===== src/rtl/uart_tx_arbiter.sv =====
// uart_tx_arbiter: round-robin arbiter sharing one UART transmit write port
// among NREQ byte-stream requesters. A grant is held for a whole packet.
// Writes are spaced by at least one idle cycle so TX_FULL always reflects
// the previous write before the next byte is accepted. An owner that stalls
// mid-packet loses its grant after HOLD_TIMEOUT counted idle cycles.
//
// Ports:
//   PCLK, PRESETN       clock, synchronous active-low reset
//   REQ_VALID/LAST/DATA per-requester byte stream (requester i at [i*BITWIDTH +: BITWIDTH])
//   REQ_READY           combinational accept strobe, one-hot or zero
//   TX_FULL             UART transmit FIFO full
//   WR_UART, W_DATA     registered write strobe and byte to the UART
//   GRANT_ID            current or most recent grant owner
//   BUSY                high while a grant is locked
//   TIMEOUT_ERR         one-cycle pulse when a grant is revoked by timeout
module uart_tx_arbiter #(
  parameter int unsigned BITWIDTH     = 8,
  parameter int unsigned NREQ         = 4,
  parameter int unsigned HOLD_TIMEOUT = 16
) (
  input  logic                     PCLK,
  input  logic                     PRESETN,
  input  logic [NREQ-1:0]          REQ_VALID,
  input  logic [NREQ-1:0]          REQ_LAST,
  input  logic [NREQ*BITWIDTH-1:0] REQ_DATA,
  output logic [NREQ-1:0]          REQ_READY,
  input  logic                     TX_FULL,
  output logic                     WR_UART,
  output logic [BITWIDTH-1:0]      W_DATA,
  output logic [$clog2(NREQ)-1:0]  GRANT_ID,
  output logic                     BUSY,
  output logic                     TIMEOUT_ERR
);

  localparam int unsigned GID_W = $clog2(NREQ);
  localparam int unsigned CNT_W = $clog2(HOLD_TIMEOUT);

  typedef enum logic [0:0] {
    S_IDLE = 1'b0,
    S_LOCK = 1'b1
  } state_t;

  // Registered state
  state_t              r_state;
  logic [GID_W-1:0]    r_last_grant;
  logic [GID_W-1:0]    r_grant_id;
  logic [CNT_W-1:0]    r_stall_cnt;
  logic                r_wr_uart;
  logic [BITWIDTH-1:0] r_w_data;
  logic                r_busy;
  logic                r_timeout_err;

  // Next-state values
  state_t              w_state_nxt;
  logic [GID_W-1:0]    w_last_grant_nxt;
  logic [GID_W-1:0]    w_grant_id_nxt;
  logic [CNT_W-1:0]    w_stall_cnt_nxt;
  logic                w_wr_uart_nxt;
  logic [BITWIDTH-1:0] w_w_data_nxt;
  logic                w_timeout_nxt;

  // Combinational helpers
  logic [BITWIDTH-1:0] w_req_byte [NREQ];
  logic                w_any_valid;
  logic                w_own_valid;
  logic                w_own_last;
  logic                w_accept;
  logic                w_stall;
  logic                w_stall_expired;
  logic [GID_W-1:0]    w_rr_pick;

  // Split the flat data bus into one byte per requester
  for (genvar gi = 0; gi < NREQ; gi++) begin : g_unpack
    assign w_req_byte[gi] = REQ_DATA[gi*BITWIDTH +: BITWIDTH];
  end

  // First valid requester after 'last', wrapping modulo NREQ
  function automatic logic [GID_W-1:0] rr_pick(input logic [NREQ-1:0] valid,
                                               input logic [GID_W-1:0] last);
    logic [GID_W-1:0] pick;
    logic             found;
    int unsigned      idx;
    pick  = '0;
    found = 1'b0;
    for (int unsigned k = 1; k <= NREQ; k++) begin
      idx = (32'(last) + k) % NREQ;
      if (!found && valid[GID_W'(idx)]) begin
        found = 1'b1;
        pick  = GID_W'(idx);
      end
    end
    return pick;
  endfunction

  assign w_any_valid = |REQ_VALID;
  assign w_rr_pick   = rr_pick(REQ_VALID, r_last_grant);
  assign w_own_valid = REQ_VALID[r_grant_id];
  assign w_own_last  = REQ_LAST[r_grant_id];

  // Accept only when the FIFO has room and the previous write has settled;
  // held off during reset so no byte is consumed on the reset cycle
  assign w_accept = PRESETN && (r_state == S_LOCK) && w_own_valid &&
                    !TX_FULL && !r_wr_uart;

  // Only genuine owner idleness counts toward the timeout
  assign w_stall         = (r_state == S_LOCK) && !w_own_valid &&
                           !TX_FULL && !r_wr_uart;
  assign w_stall_expired = (r_stall_cnt == CNT_W'(HOLD_TIMEOUT - 1));

  assign REQ_READY = w_accept ? (NREQ'(1) << r_grant_id) : '0;

  // Next-state and registered-output logic
  always_comb begin
    w_state_nxt      = r_state;
    w_last_grant_nxt = r_last_grant;
    w_grant_id_nxt   = r_grant_id;
    w_stall_cnt_nxt  = r_stall_cnt;
    w_wr_uart_nxt    = 1'b0;
    w_w_data_nxt     = r_w_data;
    w_timeout_nxt    = 1'b0;

    unique case (r_state)
      S_IDLE: begin
        if (w_any_valid) begin
          w_grant_id_nxt  = w_rr_pick;
          w_stall_cnt_nxt = '0;
          w_state_nxt     = S_LOCK;
        end
      end

      S_LOCK: begin
        if (w_accept) begin
          w_wr_uart_nxt   = 1'b1;
          w_w_data_nxt    = w_req_byte[r_grant_id];
          w_stall_cnt_nxt = '0;
          if (w_own_last) begin
            w_last_grant_nxt = r_grant_id;
            w_state_nxt      = S_IDLE;
          end
        end else if (w_stall) begin
          if (w_stall_expired) begin
            w_timeout_nxt    = 1'b1;
            w_last_grant_nxt = r_grant_id;
            w_stall_cnt_nxt  = '0;
            w_state_nxt      = S_IDLE;
          end else begin
            w_stall_cnt_nxt = r_stall_cnt + CNT_W'(1);
          end
        end
      end

      default: begin
        w_state_nxt = S_IDLE;
      end
    endcase
  end

  // State and output registers
  always_ff @(posedge PCLK) begin
    if (!PRESETN) begin
      r_state       <= S_IDLE;
      r_last_grant  <= GID_W'(NREQ - 1);
      r_grant_id    <= '0;
      r_stall_cnt   <= '0;
      r_wr_uart     <= 1'b0;
      r_w_data      <= '0;
      r_busy        <= 1'b0;
      r_timeout_err <= 1'b0;
    end else begin
      r_state       <= w_state_nxt;
      r_last_grant  <= w_last_grant_nxt;
      r_grant_id    <= w_grant_id_nxt;
      r_stall_cnt   <= w_stall_cnt_nxt;
      r_wr_uart     <= w_wr_uart_nxt;
      r_w_data      <= w_w_data_nxt;
      r_busy        <= (w_state_nxt == S_LOCK);
      r_timeout_err <= w_timeout_nxt;
    end
  end

  assign WR_UART     = r_wr_uart;
  assign W_DATA      = r_w_data;
  assign GRANT_ID    = r_grant_id;
  assign BUSY        = r_busy;
  assign TIMEOUT_ERR = r_timeout_err;

endmodule

===== config.mk =====
export PLATFORM = ihp-sg13g2
export DESIGN_NAME = uart_tx_arbiter
export DESIGN_NICKNAME = d
export VERILOG_FILES = /design/src/rtl/uart_tx_arbiter.sv
export SDC_FILE = /design/constraint.sdc
export NUM_CORES = 1
export LEC_CHECK = 0
export ABC_AREA = 0
export BUFFER_PORTS_ARGS = -buffer_cell sg13g2_buf_2
export CAP_MARGIN = 10
export CORE_ASPECT_RATIO = 0.9
export CORE_UTILIZATION = 25
export CTS_CLUSTER_SIZE = 7
export DETAILED_ROUTE_END_ITERATION = 8
export HOLD_SLACK_MARGIN = 0.15
export SYNTH_ARGS = -nofsm -noshare
export SYNTH_HDL_FRONTEND = slang
export SYNTH_SLANG_ARGS = --single-unit

===== constraint.sdc =====
create_clock -name PCLK -period 3.3 [get_ports PCLK]
set_clock_uncertainty 0.05 [all_clocks]
set_input_delay 0.165 -clock PCLK [delete_from_list [all_inputs] [get_ports PCLK]]
set_output_delay 0.165 -clock PCLK [all_outputs]
set_load 0.02 [all_outputs]

==> results of run 1 <==
## synth_stat cells
cell type / count / area [sq um]
mux2_1: 9 / 163
tiehi: 1 / 7.26
nor3_1: 3 / 27.2
and4_1: 1 / 14.5
nor3_2: 1 / 16.3
a21o_1: 5 / 63.5
a22oi_1: 1 / 10.8
nor2_1: 6 / 43.5
nand2_2: 1 / 10.9
dlygate4sd2_1: 1 / 14.5
nor2b_1: 2 / 18.1
and3_1: 2 / 25.4
mux2_2: 1 / 20.0
dfrbpq_1: 19 / 931
buf_16: 1 / 45.4
o21ai_1: 7 / 63.5
nand2_1: 7 / 50.8
nor4_1: 1 / 10.9
inv_1: 10 / 54.4
mux4_1: 10 / 381
nand3_1: 2 / 18.1
buf_8: 3 / 70.8
nand4_1: 8 / 87.1
and2_2: 1 / 10.9
buf_1: 3 / 21.8
and4_2: 1 / 16.3
and2_1: 10 / 90.7
a221oi_1: 1 / 14.5
a21oi_1: 7 / 63.5
inv_2: 1 / 7.26
buf_4: 1 / 14.5
nand2b_1: 2 / 18.1
## worst paths after layout
check | startpoint | slack [ns] | cells after the start | endpoint
max reg2reg | GRANT_ID[1] | 1.90 | 5 | W_DATA[6]
min | TX_FULL | 0.18 | 3 | BUSY
max | GRANT_ID[1] | 1.59 | 6 | REQ_READY[3]
min reg2reg | r_stall_cnt[3] | 0.26 | 1 | TIMEOUT_ERR
## registers in the layout, indices dropped and copies added, names as in the netlist
signal,count
GRANT_ID,2
BUSY,1
W_DATA,8
WR_UART,1
r_last_grant,2
r_stall_cnt,4
TIMEOUT_ERR,1
## kinds of logic after synthesis
| kind of cell | after synthesis |
|---|---|
| simple gates | 48 |
| compound gates | 21 |
| mux | 20 |
| buf+inv | 20 |
| flops | 19 |
| other cells | 1 |
## stage by stage
stage	instances	setup slack (ns)	cell area [sq um]	util, %
after floorplan	147	1.97	2540	-
after global placement	207	1.85	2980	32.0
after detailed placement	207	1.78	2980	32.0
after CTS	214	1.58	3070	33.0
after global routing	214	1.44	3070	33.0
final	214	1.59	3070	33.0
## worst max-delay path: stages, from the launching register on
cell,delay [ns]
dfrbpq_1,0.23
mux4_1,0.32
and2_1,0.20
buf_1,0.20
nand3_1,0.15
nor2_1,0.09
buf_2,0.12
## report_power, final
part           internal [mW]  switching (mW)
registers              0.320         0.00546
logic                 0.0550          0.0471
clock network         0.0566          0.0518
## per-layer routing
metal	part of all wire, %	global-route usage, %
Metal4	0.53	0
Metal2	54	10.3
Metal5	0	0
Metal3	46	7.24
## cell type report
type / count / share of cell area, %
clock buffers: 5 / 2.36
tie cells: 19 / 4.49
clock inverters: 1 / 0.177
flip-flops and latches: 19 / 30.3
inverters: 11 / 2.01
multi-input cells: 89 / 40.3
repair buffers: 70 / 20.3
==> qor.yml, run 1 <==
vias: 1155
wl_microns: 5500
grt_first_pass_wirelength_microns: 8280
final_cell_mix: "buf_2, dfrbpq_1, tiehi"
synth.area.mux_share_pct: 23.5
final-hold-violation-count: 0
clk_path_buf_depth: 2
setup_tns_ns: 0
drv_fanout: 0
yosys_warnings: 1
die_h_microns: 128
worstPathArrival_ns: 1.49
wl_metal3_microns: 2510
fillCellCount: 640
first_pass_iters: 4
post_cts_resize_count: 0
taps: 0
drt_iter0_drc: 66
cp_max_fo: 7
initial_core_util_pct: 25.8
io_pins: 60
antenna_found_initial: 0
clockRootBuffer: "buf_4"
synth_comb_area_leader: "multiplexers"
die_w_microns: 138
syn_avg_cell_area_sq_um: 18.7
clkSinkCount: 19
drv_cap: 0
final-seq-area_sq_um: 931
wl_metal2_microns: 2960
final_layout_size_suffix_gt1_share_pct: 32.7
crit_path_end_kind: "output port"
power_mw: 0.536
vias_per_cell: 5.40
rsz0062_at_grt: "no"
clock_latency_ns: 0.19
fmax_mhz: 585
p_per_area_mw_per_mm2: 174
cts_tree: "done"
cts_hold_buf: 1
tightest_slew_ns: 0.275
slew_headroom_pct: 89.0
finalWeightedCongestion: 0.531
fin_nets: 258
synth_compound_area_share_pct: 8.97
hp-class: "primary input to flip-flop"
wl_per_cell_microns: 25.7
grt_max_degree: 9
antenna_left: 0
required_ns: 3.08
synth_cells: 129
port_buffers: 59
worstSetupStartpointType: "flip-flop"
whs_ns: 0.175
min_period_ns: 1.71
drcViolationCount: 0
std_cell_rows: 24
fin_crit_sh_pct: 51.8
syn2layout_area_growth_pct: 27.7
die_area_sq_mm: 0.0177
crit_type: "flip-flop to output port"
grtUsageTotal_pct: 4.28
peakVddDrop_uv: 1900
coreArea_sq_mm: 0.00932
multi_input_area_sq_mm: 0.00124
ys_types: 32
clkTransAtPathRegs_ns: 0.04
metal4_length_microns: 29
yosysSeqAreaShare_pct: 38.7
synth-xor-area-share_pct: 0
status: "finished clean"
syn_area_sq_mm: 0.00241
timing.final.max_slew_violations: 0
cts_max_level: 2
diodes: 0
ys_seq_elements: 19
p_leak_nw: 399
synthSimpleGateAreaFrac_pct: 19.1
numCtsBuffers: 5
dp_hpwl_microns: 4560
grt.overflow.total: 0
setup_viol: 0
postCtsSetupBuffers: 0
grt_pass1_vias: 1282
mostFrequentLayoutCell: "buf_2"
Note: power is estimated with default switching activity, not from simulation.
==> run 2: changes to the inputs <==
ABC_AREA = 1   (was 0)
clock period = 1.5 ns   (was 3.3 ns; I/O delays follow)
==> qor.yml, run 2 <==
fin_nets: 339
yosysSeqAreaShare_pct: 36.8
syn_area_sq_mm: 0.00253
syn2layout_area_growth_pct: 34.7
postLayoutCoreUtil_pct: 35.5
ff2ff_setup_slack_ns: 0.22
ys_seq_elements: 19
grt_pass1_vias: 1617
drv_cap: 0
coreArea_sq_mm: 0.00958
grt_first_pass_wirelength_microns: 9660
hp-class: "primary input to flip-flop"
die_h_microns: 130
grtUsageTotal_pct: 4.69
clkTransAtPathRegs_ns: 0.04
synth_cells: 200
slew_headroom_pct: 90.8
syn_avg_cell_area_sq_um: 12.6
grt.overflow.total: 0
taps: 0
yosysTopAreaCell: "dfrbpq_1"
vias_per_cell: 5.21
clockRootBuffer: "buf_4"
die_w_microns: 141
p_leak_nw: 395
initial_core_util_pct: 26.4
synthTopCellsByArea: "dfrbpq_1, nand2_1, nor2_1"
yosys_warnings: 1
timing.final.max_slew_violations: 0
min_period_ns: 1.40
p_per_area_mw_per_mm2: 349
worstPathArrival_ns: 1.27
fin_crit_sh_pct: 93.3
port_buffers: 59
final-hold-violation-count: 0
final_cell_mix: "buf_2, nand2_1, nor2_1"
cts_tree: "done"
final-seq-area_sq_um: 934
worstSetupStartpointType: "primary input"
ys_types: 26
final_layout_size_suffix_gt1_share_pct: 29.8
diodes: 0
setup_viol: 0
largest_register_ff_count: 8
drcViolationCount: 0
required_ns: 1.37
io_pins: 60
die_area_sq_mm: 0.0184
crit_path_end_kind: "output port"
clock_latency_ns: 0.19
grt_max_degree: 9
status: "finished clean"
synth.most_common_cell: "nand2_1"
rsz0062_at_grt: "no"
synthFlopType: "dfrbpq_1"
std_cell_rows: 24
finalWeightedCongestion: 0.461
wl_microns: 6310
yosysTopAreaCellShare_pct: 36.8
dp_hpwl_microns: 5140
clk_path_buf_depth: 2
wl_per_cell_microns: 21.4
mostFrequentLayoutCell: "buf_2"
numCtsBuffers: 5
cp_max_fo: 7
drt_iter0_drc: 52
crit_type: "primary input to output port"
multi_input_area_sq_mm: 0.00135
antenna_left: 0
synth_commonest_cells: "nand2_1, nor2_1, inv_1, dfrbpq_1"
first_pass_iters: 4
vias: 1536
fmax_mhz: 715
postCtsSetupBuffers: 0
setup_tns_ns: 0
clkSinkCount: 19
drv_fanout: 0
antenna_found_initial: 0
tightest_slew_ns: 0.230
fillCellCount: 664
peakVddDrop_uv: 5090
cts_max_level: 2
## run 2: cell count changes after synthesis, sizes merged, moves of 10 or more
cell | before | now
inv | 11 | 23
nand2 | 8 | 41
mux4 | 10 | 0
a21oi | 7 | 24
a22oi | 1 | 16
mux2 | 10 | 0
nand3 | 2 | 13
and2 | 11 | 0
nor2 | 6 | 31
## run 2: per-stage QoR
| step | cell area [sq um] | instances | power [mW] | worst slack [ns] | hold slack (ns) |
|---|---|---|---|---|---|
| floorplan | 2660 | 218 | 0.858 | 0.397 | 0.177 |
| global placement | 3160 | 279 | 0.931 | 0.246 | 0.228 |
| detailed placement | 3160 | 279 | 0.931 | 0.167 | 0.230 |
| CTS | 3380 | 294 | 1.19 | 0.0119 | 0.150 |
| global route | 3410 | 295 | 1.25 | 0.0113 | 0.158 |
| finish | 3410 | 295 | 1.19 | 0.101 | 0.155 |
## run 2: where the power goes
| part | total, mW | switching, mW | internal (mW) |
|---|---|---|---|
| clock | 0.245 | 0.120 | 0.125 |
| combinational | 0.233 | 0.132 | 0.100 |
| sequential | 0.710 | 0.0114 | 0.699 |
## run 2: kinds of logic after synthesis
| family | count (synthesis) | share of synthesized area, % |
|---|---|---|
| xor gates and xnor gates | 2 | 1.15 |
| buffers and inverters | 31 | 9.62 |
| DFF | 19 | 36.8 |
| AOI/OAI and AO/OA | 50 | 20.9 |
| and+or+nand+nor | 97 | 31.2 |
| other | 1 | 0.287 |
## run 2: area by class of cell
| class | instances | share of cell area [%] |
|---|---|---|
| sequential | 19 | 27.4 |
| timing repair buffer | 79 | 22.8 |
| tie | 19 | 4.05 |
| clock inverter | 1 | 0.160 |
| multi-input combinational | 149 | 39.5 |
| clock buffer | 5 | 2.13 |
| inverter | 23 | 3.89 |
## run 2: metal layers
metal	vias up	wire length, microns	GRT usage [%]
Metal5	-	0	0
Metal4	0	49	0
Metal3	13	3150	8.55
Metal2	671	3110	10.3
Metal1	852	-	-
## run 2: worst max-delay path, stage by stage
cell and delay (ns):
dlygate4sd3_1 0.36, buf_2 0.08, nor3_2 0.12, nand2_1 0.12
inv_1 0.08, nand2_2 0.11, buf_2 0.15, nor2b_1 0.06
buf_2 0.11
## run 2: repair_timing
| action | 4_1_cts | 5_1_grt |
|---|---|---|
| resized for setup | 0 | 4 |
| endpoints found under the hold margin | 14 | 1 |
| setup endpoints to repair | 0 | 4 |
| hold buffers | 9 | 1 |
## run 2: path summary, 6_finish.rpt
check / from / to / cells past startpoint
worst max-delay path: TX_FULL / REQ_READY[0] / 9
worst min-delay path: REQ_DATA[12] / W_DATA[4] / 5
worst max register to register: GRANT_ID[1] / W_DATA[5] / 10
worst min register to register: r_stall_cnt[1] / r_stall_cnt[1] / 2
==> run 3: changes to the inputs <==
CORE_UTILIZATION = 45   (was 25)
HOLD_SLACK_MARGIN = 0.02   (was 0.15)
PLACE_DENSITY = 0.76   (was unset)
==> qor.yml, run 3 (synthesis results as in run 2) <==
clkSinkCount: 19
required_ns: 1.37
critPathCapture: "REQ_READY[3]"
cts_tree: "done"
largest_register_ff_count: 8
vias: 1482
taps: 0
antenna_left: 0
fin_crit_sh_pct: 89.6
rsz0062_at_grt: "no"
crit_type: "flip-flop to output port"
cts_hold_buf: 0
place_ws_ns: 0.227
drv_fanout: 0
timing.final.max_slew_violations: 0
min_path_cells: 3
grt_max_degree: 9
status: "finished clean"
die_area_sq_mm: 0.0121
finalWeightedCongestion: 0.443
numCtsBuffers: 5
crit_path_end_kind: "output port"
mostFrequentLayoutCell: "buf_2"
r2r_cells: 9
die_w_microns: 114
grt_first_pass_wirelength_microns: 8830
post-route-worst-setup-slack_ns: 0.157
drcViolationCount: 0
postLayoutCoreUtil_pct: 60.4
peakVddDrop_uv: 3110
clock_latency_ns: 0.19
clk_path_buf_depth: 2
drt_iter0_drc: 93
reg2reg_from: "GRANT_ID[0]"
grt.overflow.total: 0
antenna_found_initial: 0
cts_max_level: 2
slew_headroom_pct: 91.8
min_period_ns: 1.34
worstSetupStartpointType: "flip-flop"
setup_viol: 0
p_leak_nw: 139
worstPathArrival_ns: 1.22
vias_per_cell: 5.20
final_layout_size_suffix_gt1_share_pct: 29.5
first_pass_iters: 4
power_mw: 1.16
fmax_mhz: 744
final-hold-violation-count: 0
dp_hpwl_microns: 4790
startpoint: "GRANT_ID[0]"
coreArea_sq_mm: 0.00536
wl_per_cell_microns: 19.7
die_h_microns: 106
post_cts_resize_count: 0
postCtsSetupBuffers: 0
port_buffers: 59
clockRootBuffer: "buf_4"
setup_tns_ns: 0
grt_pass1_vias: 1479
io_pins: 60
final_cell_mix: "buf_2, nand2_1, nor2_1"
grtUsageTotal_pct: 6.47
clkTransAtPathRegs_ns: 0.04
tightest_slew_ns: 0.205
fin_nets: 329
cp_max_fo: 8
diodes: 0
syn2layout_area_growth_pct: 28.0
wl_microns: 5620
ff2ff_setup_slack_ns: 0.21
p_per_area_mw_per_mm2: 359
hp-class: "primary input to flip-flop"
std_cell_rows: 18
drv_cap: 0
rr_endpoint: "W_DATA[3]"
initial_core_util_pct: 47.2
[run 3: cell types whose count changed in the layout (fill, tap and decap cells not counted)]
cell	previous run	this run
dlygate4sd3_1	10	0
buf_1	7	9
buf_2	62	60
dfrbpq_1	17	19
dfrbpq_2	2	0
[run 3: per-layer routing]
layer | global-route usage (%) | vias to the layer above | routed length, microns
Metal1 | - | 826 | -
Metal2 | 18.0 | 634 | 3420
Metal3 | 8.99 | 22 | 2090
Metal4 | 0 | 0 | 117
Metal5 | 0 | - | 0
[run 3: layout make-up]
| class | count | area [sq um] |
|---|---|---|
| clock buffer | 5 | 72.6 |
| inverter | 23 | 132 |
| sequential | 19 | 931 |
| timing repair buffer | 69 | 610 |
| tie | 19 | 138 |
| multi-input combinational | 149 | 1350 |
| clock inverter | 1 | 5.44 |
| fill | 340 | 2120 |
[run 3: worst max-delay path, stage by stage (launching register included)]
cell and delay (ns):
dfrbpq_1 0.25, buf_1 0.14, nor3_1 0.11, nor2_1 0.07
nand2_2 0.05, nand2_2 0.09, buf_2 0.14, nor2_1 0.06
buf_2 0.11
[run 3: how the worst min path moves through the flow]
stage / start / end
after global routing: PRESETN / r_stall_cnt[0]
after CTS: PRESETN / r_stall_cnt[1]
after floorplan: TX_FULL / TIMEOUT_ERR
after global placement: PRESETN / r_stall_cnt[1]
final: PRESETN / r_stall_cnt[1]
after detailed placement: PRESETN / r_stall_cnt[1]
[run 3: stage by stage]
step	area (sq um)	hold WS, ns	instances
floorplan	2660	0.177	218
CTS	3230	0.0236	285
finish	3240	0.0235	285
detailed placement	3160	0.221	279
global route	3240	0.0286	285
global placement	3160	0.214	279
[run 3: report_power, final]
group | internal [mW] | switching (mW) | total, mW
Clock | 0.124 | 0.116 | 0.241
Sequential | 0.698 | 0.0131 | 0.711
Combinational | 0.0854 | 0.125 | 0.210
